**config.mk**
```make
export PLATFORM = ihp-sg13g2
export DESIGN_NAME = codec_cfg_seq
export DESIGN_NICKNAME = d
export VERILOG_FILES = /design/src/rtl/codec_cfg_seq.sv
export SDC_FILE = /design/constraint.sdc
export NUM_CORES = 1
export LEC_CHECK = 0
export ABC_AREA = 1
export CAP_MARGIN = 30
export CORE_MARGIN = 22
export CORE_UTILIZATION = 55
export CTS_BUF_LIST = sg13g2_buf_8
export DETAILED_ROUTE_END_ITERATION = 8
export DONT_BUFFER_PORTS = 1
export PLACE_DENSITY_LB_ADDON = 0.08
export SLEW_MARGIN = 40
export SYNTH_ARGS = -nofsm -noshare
export SYNTH_HDL_FRONTEND = slang
export SYNTH_SLANG_ARGS = --single-unit
```
**constraint.sdc**
```tcl
create_clock -name clk -period 2.7 [get_ports clk]
set_clock_uncertainty 0.15 [all_clocks]
set_input_delay 0.405 -clock clk [delete_from_list [all_inputs] [get_ports clk]]
set_output_delay 0.405 -clock clk [all_outputs]
set_load 0.03 [all_outputs]
```
**src/rtl/codec_cfg_seq.sv**
```systemverilog
// Audio codec register-init sequencer: replays a fixed 11-entry table through an I2C write engine.
// Optional user-write port enabled by defining CODEC_CFG_USER_EN.
module codec_cfg_seq #(
  parameter logic [7:0]  DEV_ADDR       = 8'h34,
  parameter logic [15:0] STARTUP_CYCLES = 16'd50000,
  parameter logic [7:0]  GAP_CYCLES     = 8'd16,
  parameter logic [15:0] TIMEOUT_CYCLES = 16'd4000
) (
  input  logic        clk,
  input  logic        reset,
  input  logic        start,
  input  logic        i2c_idle,
  output logic        wr_i2c,
  output logic [23:0] din,
  output logic        busy,
  output logic        done,
  output logic        err,
  output logic [3:0]  idx
`ifdef CODEC_CFG_USER_EN
  ,
  input  logic        usr_req,
  input  logic [6:0]  usr_addr,
  input  logic [8:0]  usr_data,
  output logic        usr_ack
`endif
);

  typedef enum logic [2:0] {
    S_START, S_ISSUE, S_WAIT_BUSY, S_WAIT_IDLE, S_GAP, S_DONE
  } state_t;

  localparam logic [3:0]  LAST_IDX     = 4'd10;
  localparam logic [15:0] NOFALL_LIMIT = 16'd3;

  state_t      r_state;
  state_t      w_next;
  logic [15:0] r_cnt;
  logic [3:0]  r_idx;
  logic        r_done;
  logic        r_err;
  logic [15:0] w_tbl_word;
  logic [15:0] w_word_lo;
  logic        w_usr_mode;
  logic        w_usr_go;
  logic        w_wr_complete;
  logic        w_timeout;
  logic        w_gap_end;

  // A write completes when the engine returns idle, or if it never left idle after the strobe.
  assign w_wr_complete = ((r_state == S_WAIT_BUSY) && i2c_idle && (r_cnt == NOFALL_LIMIT)) ||
                         ((r_state == S_WAIT_IDLE) && i2c_idle);
  assign w_timeout     = (r_state == S_WAIT_IDLE) && !i2c_idle &&
                         (r_cnt == TIMEOUT_CYCLES - 16'd1);
  assign w_gap_end     = (r_state == S_GAP) && (r_cnt == {8'd0, GAP_CYCLES} - 16'd1);

  always_comb begin
    case (r_idx)
      4'd0:    w_tbl_word = {7'h0F, 9'h000};
      4'd1:    w_tbl_word = {7'h00, 9'h017};
      4'd2:    w_tbl_word = {7'h01, 9'h017};
      4'd3:    w_tbl_word = {7'h02, 9'h079};
      4'd4:    w_tbl_word = {7'h03, 9'h079};
      4'd5:    w_tbl_word = {7'h04, 9'h012};
      4'd6:    w_tbl_word = {7'h05, 9'h000};
      4'd7:    w_tbl_word = {7'h06, 9'h000};
      4'd8:    w_tbl_word = {7'h07, 9'h042};
      4'd9:    w_tbl_word = {7'h08, 9'h000};
      4'd10:   w_tbl_word = {7'h09, 9'h001};
      default: w_tbl_word = 16'h0000;
    endcase
  end

`ifdef CODEC_CFG_USER_EN
  logic        r_usr_mode;
  logic [15:0] r_usr_word;
  logic        r_usr_ack;

  // start wins over a pending user request when both are seen in S_DONE.
  assign w_usr_go   = usr_req && !start;
  assign w_usr_mode = r_usr_mode;
  assign w_word_lo  = r_usr_mode ? r_usr_word : w_tbl_word;
  assign usr_ack    = r_usr_ack;

  always_ff @(posedge clk) begin
    if (reset) begin
      r_usr_mode <= 1'b0;
      r_usr_word <= 16'h0000;
      r_usr_ack  <= 1'b0;
    end else begin
      r_usr_ack <= 1'b0;
      if ((r_state == S_DONE) && w_usr_go) begin
        r_usr_mode <= 1'b1;
        r_usr_word <= {usr_addr, usr_data};
      end
      if (r_usr_mode && w_wr_complete) begin
        r_usr_mode <= 1'b0;
        r_usr_ack  <= 1'b1;
      end
      if (r_usr_mode && w_timeout) begin
        r_usr_mode <= 1'b0;
      end
    end
  end
`else
  assign w_usr_go   = 1'b0;
  assign w_usr_mode = 1'b0;
  assign w_word_lo  = w_tbl_word;
`endif

  // NOTE: sequential state uses non-blocking assignments so every flop samples pre-edge values.
  always_ff @(posedge clk) begin
    if (reset) begin
      r_state <= S_START;
    end else begin
      r_state <= w_next;
    end
  end

  // NOTE: default assignment first, so no path through the case leaves w_next unassigned (no latch).
  always_comb begin
    w_next = r_state;
    case (r_state)
      S_START:     if (r_cnt == STARTUP_CYCLES - 16'd1) w_next = S_ISSUE;
      S_ISSUE:     if (i2c_idle) w_next = S_WAIT_BUSY;
      S_WAIT_BUSY: begin
        if (!i2c_idle)          w_next = S_WAIT_IDLE;
        else if (w_wr_complete) w_next = w_usr_mode ? S_DONE : S_GAP;
      end
      S_WAIT_IDLE: begin
        if (w_wr_complete)  w_next = w_usr_mode ? S_DONE : S_GAP;
        else if (w_timeout) w_next = S_DONE;
      end
      S_GAP:       if (w_gap_end) w_next = (r_idx < LAST_IDX) ? S_ISSUE : S_DONE;
      S_DONE:      if (start || w_usr_go) w_next = S_ISSUE;
      default:     w_next = S_START;
    endcase
  end

  always_comb begin
    wr_i2c = 1'b0;
    din    = 24'h000000;
    busy   = (r_state != S_DONE);
    if (r_state == S_ISSUE) wr_i2c = i2c_idle;
    if ((r_state == S_ISSUE) || (r_state == S_WAIT_BUSY) || (r_state == S_WAIT_IDLE))
      din = {DEV_ADDR, w_word_lo};
  end

  assign done = r_done;
  assign err  = r_err;
  assign idx  = r_idx;

  // One shared counter, cleared on every state change, times each state's dwell.
  always_ff @(posedge clk) begin
    if (reset) begin
      r_cnt  <= 16'd0;
      r_idx  <= 4'd0;
      r_done <= 1'b0;
      r_err  <= 1'b0;
    end else begin
      r_cnt <= (w_next != r_state) ? 16'd0 : r_cnt + 16'd1;
      if (w_gap_end && (r_idx < LAST_IDX)) r_idx <= r_idx + 4'd1;
      if (w_gap_end && (r_idx == LAST_IDX)) r_done <= 1'b1;
      if (w_timeout) begin
        r_err  <= 1'b1;
        r_done <= 1'b1;
      end
      if ((r_state == S_DONE) && start) begin
        r_idx  <= 4'd0;
        r_done <= 1'b0;
        r_err  <= 1'b0;
      end
    end
  end

endmodule

```
# [Word level (Yosys, flattened, before mapping)]
# Memories as Yosys holds them, arrays and structs flattened. A register that Yosys moved wholly into a read port is not among the register bits.
# Cells that the tools add are included.
[word_totals] memories=1 regBits=25 in_bits=4 mem_bits_ro=176 output_inout_bits=32
[memory_table] memory="(name not given)" depth=16 width=11 rd=1 rd_ports_with_merged_regs=1 wr=0 line_no="57" source="case (r_idx)"
[op_classes] n_reduce_logical=17 muxes=16 eq_ne=12 order_cmp=1 add_sub_neg=2
[ops] operator="2-to-1 mux 3 bit" n=9
[ops] operator="2-to-1 mux 22 bit" n=1
[ops] operator="case mux 3 bit (6 select lines)" n=1
[ops] operator="adder 16 x 1 -> 16 bit (second input constant)" n=1
[ops] operator="== test 16 x 12 -> 1 bit (second input constant)" n=1
[ops] operator="== test 16 bit (second input constant)" n=1
[ops] operator="== test 16 x 2 -> 1 bit (second input constant)" n=1
[ops] operator="== test 16 x 4 -> 1 bit (second input constant)" n=1
[ops] operator="logical AND 1 bit" n=9
[ops] operator="2-to-1 mux 4 bit" n=2
[ops] operator="== test 3 x 2 -> 1 bit (second input constant)" n=2
[ops] operator="== test 3 bit (second input constant)" n=2
[ops] operator="adder 4 x 1 -> 4 bit (second input constant)" n=1
[ops] operator="== test 4 bit (second input constant)" n=1
[ops] operator="< comparator 4 bit (second input constant)" n=1
[ops] operator="OR reduction 2 bit" n=2
[ops] operator="== test 3 x 1 -> 1 bit (second input constant)" n=1
[ops] operator="zero test 3 bit" n=1
[ops] operator="logical OR 1 bit" n=3
[ops] operator="2-to-1 mux 1 bit" n=3
[ops] operator="inequality test 3 bit" n=1
[ops] operator="inequality test 3 bit (second input constant)" n=1
[ops] operator="nonzero test 2 bit" n=1
[ops] operator="zero test 1 bit" n=1

# [Logic depth before layout (Yosys ltp)]
# Gate-level depths: netlist of run 1.
[depth] word_depth=9 mapped_depth=16

# [Worst setup path before layout of run 1]
# No wires, ideal clock.
[synth_path] path_kind="register to output" startpoint="register r_state[0]" endpoint="output port din[5]" t_arrival_ps=1202 path_slack_ps=943 path_stages_with_launch=6 path_cell_list="dfrbpq_1 nor2_2 nor2_1 inv_1 nor2b_1 buf_1"
[synth_via] elab_chain_cells=4
[synth_rtl] item="start, declared" line_no="35" source="state_t r_state;"
[synth_rtl] item="start signal, assigned" line_no="115" source="r_state <= w_next;"
[synth_rtl] item="== test 3 x 1 -> 1 bit / == test 3 x 2 -> 1 bit (equally long branches)" line_no="144" source="if ((r_state == S_ISSUE) || (r_state == S_WAIT_BUSY) || (r_state == S_WAIT_IDLE))"
[synth_rtl] item="logical OR 1 bit" line_no="144"
[synth_rtl] item="logical OR 1 bit (*)" line_no="144"
[synth_rtl] item="2-to-1 mux 22 bit (*)" line_no="144"
[synth_rtl] item="end, declared" line_no="14" source="output logic [23:0] din,"
# Mark *: on every way between the ends. The rest lies on a longest branch, timed or not.

# [Worst setup path in the final report of run 1]
[layout_path] startpoint="register r_cnt[0]" endpoint="register r_cnt[9]"
[layout_via] elab_chain_cells=8
[layout_rtl] item="start, declared" line_no="37" source="logic [15:0] r_cnt;"
[layout_rtl] item="start signal, assigned" line_no="160" source="r_cnt <= (w_next != r_state) ? 16'd0 : r_cnt + 16'd1;"
[layout_rtl] item="== test 16 x 2 -> 1 bit" line_no="50" source="assign w_wr_complete = ((r_state == S_WAIT_BUSY) && i2c_idle && (r_cnt == NOFALL_LIMIT)) ||"
[layout_rtl] item="logical AND 1 bit" line_no="50"
[layout_rtl] item="logical OR 1 bit" line_no="50"
[layout_rtl] item="2-to-1 mux 3 bit" line_no="127" source="else if (w_wr_complete) w_next = w_usr_mode ? S_DONE : S_GAP;"
[layout_rtl] item="2-to-1 mux 3 bit" line_no="126" source="if (!i2c_idle) w_next = S_WAIT_IDLE;"
[layout_rtl] item="case mux 3 bit (6 select lines)" line_no="122" source="case (r_state)"
[layout_rtl] item="inequality test 3 bit" line_no="160"
[layout_rtl] item="OR reduction 2 bit (no source line)"
# Several ways; a longest one is shown, not always the timed one.
# A chain may end at the register's enable or synchronous reset.

==> metrics.txt, run 1 <==
Cell variety after synth=29; Avg Cell Area, Syn=roughly 14 um2; Fin Setup TNS=0 ns; total core area=about 6400 um2; number of tapcells=0; Period minus WS final=about 1.8 ns; max-fanout violation count=0; Crit-path slowest cell=nand4_1; Crit path top cell by count=nand2_2; Metal4 Usage GRT=0; sequential share of the synthesized area=0.4674; diode count=0; CP startpoint kind=register; Clock Root Buffer=buf_8; Max-cap violations=0; pin count of the biggest net entering global routing=9; Final Worst Setup Slack=0.8502 ns; Crit path buffers/inverters=2; drt drc=0; Initial Util=0.5697; area of the multi-input gates=1618 um2; routed via count=around 1600; Rel. slew slack=0.8483; Bufs on Longest Clock Path=2; Mapped Cells=about 260; Combinational Power Share=0.024; Pins Over Slew Limit=0; final setup vio count=0; CP delay by family, top=simple AND/OR/NAND/NOR gates; Initial DRC Count=62; dpl hpwl=between 4 and 5 mm; overall power=approximately 1.1 mW; YS warnings=1; first-pass GRT wire length=around 9.4 mm; status=finished, final reports clean; maximum VDD drop=3892 uV; clock power share=0.351; min-delay worst type=input pin to register; Leak Pwr=159.0 nW; vias in the first global route=1620; gr busiest metal=Metal2; CTS Buf Count=9; delay of the slowest critical-path stage=around 0.24 ns; Crit Path Max Fanout=8; DIE HEIGHT=125.7 um; layout cell share with drive strength beyond 1=0.1716; Clock Sinks=35; Finished Core Util=0.6427; GPL Wtd Cong=~0.52; full die area=roughly 16000 um2; hold_buf cts=0; Fill cells=350; Metal2 GRT Util=0.1309; power per cell area=about 270 nW/um2; CTS tree=done; drt pass-1 iters=4; Seq cells post-synth=35; net total in the final layout=a little over 300; sequential standard cell area=roughly 1700 um2; Core Rows=21; post-route ant nets=0; GR Util Metal3=0.09357; endpoints failing hold=0; area grow syn2layout=12.81%; # resized after CTS=0; H-tree lvl count=3; Critical Path AT=1.74 ns; worst path required time=2.59 ns; RSZ-0062 raised after global routing=no; wire length per cell=19.39 um; worst-path cell chain=nand2_2 > nor3_2 > nand2_2 > inv_2 > nand4_1 > nand2_2 > a22oi_1 > nand3_1 > nand2_2 > buf_1 > nor2b_1; Worst-path clk slew=about 0.03 ns; Crit Path Category=register to register; cell internal pwr=roughly 950 uW; Post-Route WL=approximately 6 mm; Synth Cell Area=about 3700 um2; Achievable Freq=between 500 and 600 MHz; Die X-Extent=roughly 130 um; GRT Overall Usage=0.05508; initial antenna violation count=0; sw power=~170 uW; Top Ports=36; Tcrit/Tclk final=0.6851; setup bufs post-CTS=0; port bufs=0; Skew-Pair Late Insertion Delay=approximately 0.17 ns; Worst Max-Slew Pin Slew=~0.38 ns; Seq pwr share=0.624; Sw Share=0.1510; pre-CTS setup slack=between 0.8 and 0.9 ns; via/cell ratio=approximately 5.2; CP endpoint kind=register; GR Overflow Total=0
## stage by stage
| stage | area [um2] | hold slack (ns) | instances |
|---|---|---|---|
| after floorplan | 3981 | 0.1250 | 298 |
| after global placement | 3899 | 0.1360 | 289 |
| after detailed placement | 3899 | 0.1414 | 289 |
| after CTS | 4139 | 0.1286 | 303 |
| after global routing | 4139 | 0.1220 | 303 |
| final | 4139 | 0.1338 | 303 |
## cells in the final DEF, fill, tap and decap left out
cell      count
nand3b_1      1
and3_1        1
a22oi_1       2
tielo        10
nor4_1        2
buf_8         9
buf_1         5
xnor2_1      10
nor2_1       20
nand2b_1      3
dfrbpq_1     35
nor2_2       17
nand2_2      17
inv_2         4
nor2b_2       1
inv_1        37
xor2_1        2
a21o_1        1
nand3_1      12
nor3_1        5
nor3_2        3
nor2b_1      18
and2_1        2
nand4_1       4
o21ai_1       4
nand2_1      29
tiehi        35
a21oi_1      13
a21oi_2       1
## state kept, by name, summed over array words and instances (netlist names)
register    flops
err             1
w_tbl_word     10
r_cnt          16
done            1
r_state         3
idx             4
## synth_stat cells
| cell | instances | share of area |
|---|---|---|
| nor2_1 | 20 | 0.040 |
| nand3b_1 | 1 | 0.0035 |
| xnor2_1 | 10 | 0.040 |
| nand2_1 | 29 | 0.057 |
| a21oi_1 | 13 | 0.032 |
| inv_1 | 32 | 0.047 |
| a21o_1 | 1 | 0.0035 |
| tiehi | 1 | 0.0020 |
| nor2b_1 | 18 | 0.045 |
| nand2b_1 | 3 | 0.0074 |
| nor2b_2 | 1 | 0.0035 |
| inv_2 | 4 | 0.0079 |
| dfrbpq_1 | 35 | 0.47 |
| nor4_1 | 2 | 0.0059 |
| xor2_1 | 2 | 0.0079 |
| nand2_2 | 17 | 0.050 |
| and3_1 | 1 | 0.0035 |
| buf_8 | 1 | 0.0064 |
| buf_1 | 13 | 0.026 |
| and2_1 | 2 | 0.0049 |
| nor2_2 | 17 | 0.050 |
| a21oi_2 | 1 | 0.0040 |
| o21ai_1 | 4 | 0.0099 |
| nor3_1 | 5 | 0.012 |
| tielo | 1 | 0.0020 |
| nand4_1 | 4 | 0.012 |
| nor3_2 | 3 | 0.013 |
| a22oi_1 | 2 | 0.0059 |
| nand3_1 | 12 | 0.030 |
## worst paths after layout
check	slack, ns	cells after the start	start	end
worst max register to register	0.85	11	r_cnt[0]	r_cnt[9]
worst min-delay path	0.13	1	reset	r_state[1]
worst min register to register	0.15	1	r_cnt[0]	r_cnt[0]
worst max-delay path	0.85	11	r_cnt[0]	r_cnt[9]
## cells by family after synthesis
family / after synthesis / share of synthesized area
AO/OA/AOI/OAI: 21 / 0.05537
buffers and inverters: 50 / 0.08754
AND/OR/NAND/NOR: 135 / 0.3383
flip-flops: 35 / 0.4674
other: 2 / 0.003957
XOR/XNOR: 12 / 0.04748
## layer usage
layer	wire (um)	part of all wire	vias to the layer above
Metal4	139	0.024	0
Metal2	2931	0.50	688
Metal1	-	-	858
Metal3	2804	0.48	23
Metal5	0	0	-
## power groups by stage
stage	combinational (mW)	clock, mW	sequential, mW
2_1_floorplan	0.0272	0	0.706
3_3_place_gp	0.0255	0	0.706
3_5_place_dp	0.0258	0	0.706
4_1_cts	0.0259	0.403	0.700
5_1_grt	0.0308	0.425	0.700
6_report	0.0273	0.394	0.700
## final cells by class
class / count / share of cell area
Multi-Input combinational cell: 168 / 0.3911
Clock buffer: 9 / 0.05129
Tie cell: 45 / 0.07891
Sequential cell: 35 / 0.4143
Timing Repair Buffer: 5 / 0.008768
Inverter: 36 / 0.04910
Clock inverter: 5 / 0.006576
Power figures use the tool's default switching activity.
==> inputs of run 2 (changes only) <==
- clock period: 2.7 -> 1.9 ns (I/O delays scaled with it)
==> metrics.txt, run 2 (same netlist as run 1, synthesis figures left out) <==
Clock Root Buffer=buf_8; Fin Setup TNS=0 ns (unchanged); Biggest register=r_cnt; number of tapcells=0 (unchanged); CTS Buf Count=9 (unchanged); status=finished, final reports clean; worst path required time=1.80 ns (-0.79 ns); max reg flops=16 (unchanged); Initial DRC Count=66 (+6.5%); final setup vio count=0 (unchanged); via/cell ratio=5.079 (-1.9%); Finished Core Util=0.6613 (+0.01860); CTS tree=done; H-tree lvl count=3 (unchanged); Tcrit/Tclk final=0.9190 (+0.2339); Critical Path AT=1.65 ns (-0.09 ns); post-route ant nets=0 (unchanged); layout cell share with drive strength beyond 1=0.1968 (+0.02521); Routed Metal2 length=3.114 mm (+6.2%); # resized after CTS=0 (unchanged); CP startpoint kind=register; gr busiest metal=Metal2; min-delay worst type=input pin to register; Core Rows=21 (unchanged); total core area=6439 um2 (unchanged); Pins Over Slew Limit=0 (unchanged); Die X-Extent=125.7 um (unchanged); design area=4258 um2 (+2.9%); dpl hpwl=4.917 mm (+3.4%); wire length on Metal3=2.849 mm (+1.6%); Crit Path Category=register to register; Post-Route WL=6.025 mm (+2.5%); Initial Util=0.5697 (unchanged); endpoints failing hold=0 (unchanged); Metal4 Usage GRT=0 (unchanged); most frequent cells in the layout=inv_1, dfrbpq_1, tiehi; power per cell area=373.6 nW/um2 (+38%); Metal2 GRT Util=0.1429 (+0.01206); initial antenna violation count=0 (unchanged); GPL Wtd Cong=0.5218 (+0.31%); Worst-path clk slew=0.03 ns (about the same); Placed Instance Area=4019 um2 (+3.1%); maximum VDD drop=2774 uV (-29%); routed via count=1600 (+2.0%); Max-cap violations=0 (unchanged); full die area=15790 um2 (unchanged); Period minus WS final=1.746 ns (-0.1036 ns); diode count=0 (unchanged); GR Util Metal3=0.09402 (+0.0004531); Metal4 Wirelength=60 um (-57%); Clock Sinks=35 (unchanged); RSZ-0062 raised after global routing=no; GR Overflow Total=0 (unchanged); Bufs on Longest Clock Path=2 (unchanged); GRT Overall Usage=0.05781 (+0.002731); hold_buf cts=0 (unchanged); port bufs=0 (unchanged); drt drc=0 (unchanged); pin count of the biggest net entering global routing=9 (unchanged); most common cell after layout, fill and taps aside=inv_1; Leak Pwr=155.9 nW (-2.0%); CP endpoint kind=register; Top Ports=36 (unchanged); max-fanout violation count=0 (unchanged); Skew-Pair Late Insertion Delay=0.17 ns (about the same); drt pass-1 iters=4 (unchanged); Fill cells=335 (-4.3%); wire length per cell=19.13 um (-1.4%); first-pass GRT wire length=9.914 mm (+5.4%); net total in the final layout=316 (+3.9%); Rel. slew slack=0.8485 (about the same); DIE HEIGHT=125.7 um (unchanged); Crit Path Max Fanout=6 (-2); Worst Max-Slew Pin Slew=0.3799 ns (-0.0003927 ns); setup bufs post-CTS=0 (unchanged); Achievable Freq=572.7 MHz (+5.9%); vias in the first global route=1685 (+4.0%); area grow syn2layout=16.07%
run 2: stage by stage:
stage	setup WS (ns)	hold WS, ns	std cells	power, mW
after detailed placement	0.1675	0.1414	301	1.040
after CTS	0.1539	0.01217	315	1.604
after global routing	0.001744	0.004664	315	1.643
final	0.1539	0.01699	315	1.591
after global placement	0.2214	0.1373	301	1.040
after floorplan	0.2634	0.1250	298	1.041
run 2: metal layers:
| metal | share of wire | vias up |
|---|---|---|
| Metal5 | 0 | - |
| Metal4 | 0.010 | 0 |
| Metal3 | 0.47 | 18 |
| Metal2 | 0.52 | 698 |
| Metal1 | - | 884 |
run 2: final timing paths:
kind,depth (start not counted),end,slack [ns],startpoint
setup / recovery,12,r_cnt[15],0.15,r_cnt[0]
hold / removal,1,r_state[2],0.02,reset
setup reg to reg,12,r_cnt[15],0.15,r_cnt[0]
hold reg to reg,1,r_cnt[0],0.15,r_cnt[0]
run 2: where the power goes:
group          switching [mW]  internal, mW  total (mW)
sequential            0.00271         0.992       0.995
clock                   0.202         0.355       0.556
combinational          0.0332       0.00630      0.0395
run 2: layout make-up:
type                    instances  area (um2)  area share
clock buffers                   9       212.3     0.04985
clock inverters                 5       27.22    0.006391
inverters                      36       203.2     0.04772
multi-input cells             168        1618      0.3801
flip-flops and latches         35        1715      0.4026
tie cells                      45       326.6     0.07669
repair buffers                 17       156.0     0.03664
run 2: critical path, stage by stage (launching register included):
cell      delay, ns
dfrbpq_1       0.21
nand2_2        0.08
nor3_2         0.22
nand2_2        0.14
nor3_2         0.21
nand2_2        0.14
nor2_2         0.10
nand2_2        0.07
inv_1          0.05
nand2_2        0.06
nor2_2         0.06
xnor2_1        0.10
nor2_2         0.05
==> inputs of run 3 (changes only) <==
- CORE_UTILIZATION: 55 -> 40
==> metrics.txt, run 3 (same netlist as run 1, synthesis figures left out) <==
RSZ-0062 raised after global routing=no; maximum VDD drop=2952 uV (+6.5%); most frequent cells in the layout=inv_1, dfrbpq_1, tiehi; Skew-Pair Late Insertion Delay=0.17 ns (about the same); first-pass GRT wire length=9.784 mm (-1.3%); min-delay worst type=input pin to register; hold_buf cts=0 (unchanged); wire length per cell=19.05 um (-0.40%); Worst-path clk slew=0.03 ns (about the same); Crit Path Category=register to register; status=finished, final reports clean; drt drc=0 (unchanged); Initial Util=0.4064 (-0.1633); number of tapcells=0 (unchanged); Rel. slew slack=0.8485 (about the same); pin count of the biggest net entering global routing=9 (unchanged); post-route ant nets=0 (unchanged); most common cell after layout, fill and taps aside=inv_1; Combinational Power Share=0.024 (about the same); setup bufs post-CTS=0 (unchanged); area grow syn2layout=17.16%; routed via count=1562 (-2.4%); Max-cap violations=0 (unchanged); full die area=19540 um2 (+24%); endpoints failing hold=0 (unchanged); layout cell share with drive strength beyond 1=0.1930 (-0.003787); Clock Root Buffer=buf_8; Tcrit/Tclk final=0.9023 (-0.01667); initial antenna violation count=0 (unchanged); Pins Over Slew Limit=0 (unchanged); vias in the first global route=1648 (-2.2%); Critical Path AT=1.61 ns (-0.04 ns); clock power share=0.352 (+0.002); Period minus WS final=1.714 ns (-0.03167 ns); port bufs=0 (unchanged); sw power=240.2 uW (+1.2%); max-fanout violation count=0 (unchanged); Biggest register=r_cnt; via/cell ratio=4.943 (-2.7%); cell internal pwr=1.353 mW (about the same); Top Ports=36 (unchanged); Bufs on Longest Clock Path=2 (unchanged); # resized after CTS=0 (unchanged); Die X-Extent=139.8 um (+11%); Sw Share=0.1508 (+0.001502); worst path required time=1.79 ns (about the same); CTS tree=done; Leak Pwr=310.0 nW (+99%); DIE HEIGHT=139.8 um (+11%); GR Overflow Total=0 (unchanged); overall power=1.594 mW (+0.17%); diode count=0 (unchanged); net total in the final layout=317 (+0.32%); total core area=9027 um2 (+40%); max reg flops=16 (unchanged); Core Rows=25 (+19%); CP endpoint kind=register; Post-Route WL=6.020 mm (about the same); Seq pwr share=0.624 (about the same); final setup vio count=0 (unchanged); CP startpoint kind=register; Fin Setup TNS=0 ns (unchanged); H-tree lvl count=3 (unchanged); Initial DRC Count=57 (-14%); dpl hpwl=4.840 mm (-1.6%); Worst Max-Slew Pin Slew=0.3798 ns (-0.00009298 ns); Clock Sinks=35 (unchanged); drt pass-1 iters=4 (unchanged); Achievable Freq=583.3 MHz (+1.8%); CTS Buf Count=9 (unchanged); Crit Path Max Fanout=8 (+2); GPL Wtd Cong=0.5152 (-1.3%); GRT Overall Usage=0.04608 (-0.01173); power per cell area=370.7 nW/um2 (-0.76%)
[run 3: worst paths after layout]
path	startpoint	to	slack [ns]	cells after the start
setup / recovery	r_cnt[0]	r_cnt[10]	0.19	11
hold / removal	reset	r_state[1]	0.02	1
setup reg to reg	r_cnt[0]	r_cnt[10]	0.19	11
hold reg to reg	r_cnt[0]	r_cnt[0]	0.15	1
[run 3: final cells by class]
cell class,count,area (um2)
repair buffers,18,196.0
tie cells,45,326.6
multi-input cells,168,1618
fillers,562,4728
inverters,36,203.2
clock inverters,5,27.22
clock buffers,9,212.3
flip-flops and latches,35,1715
[run 3: critical path: stages (launching register included)]
cell and delay, ns:
dfrbpq_1 0.21, nand2_2 0.08, nor3_2 0.22, nand2_2 0.14, inv_2 0.05, nand4_1 0.17
nand2_2 0.07, a22oi_1 0.08, nand3_1 0.06, nand2_2 0.09, buf_1 0.19, nor2_1 0.08
[run 3: metrics by stage]
step	instance area (um2)	utilization	cells	hold slack, ns	worst slack [ns]
after floorplan	3981	-	298	0.1250	0.2634
after global placement	4059	0.4496	302	0.1385	0.1977
after detailed placement	4059	0.4496	302	0.1421	0.1870
after CTS	4298	0.4762	316	0.008289	0.1751
after global routing	4298	0.4762	316	0.002851	0.01416
final	4298	0.4762	316	0.01762	0.1856
[run 3: power by group through the flow]
stage | logic, mW | registers (mW) | clock network, mW
finish | 0.0384 | 0.995 | 0.560
global route | 0.0438 | 0.994 | 0.609
CTS | 0.0368 | 0.995 | 0.577
detailed placement | 0.0367 | 1.00 | 0
global placement | 0.0370 | 1.00 | 0
floorplan | 0.0386 | 1.00 | 0
[run 3: per-layer routing]
metal | routed length [um] | global-route usage
Metal3 | 2898 | 0.07692
Metal4 | 70 | 0
Metal2 | 3052 | 0.1113
Metal5 | 0 | 0
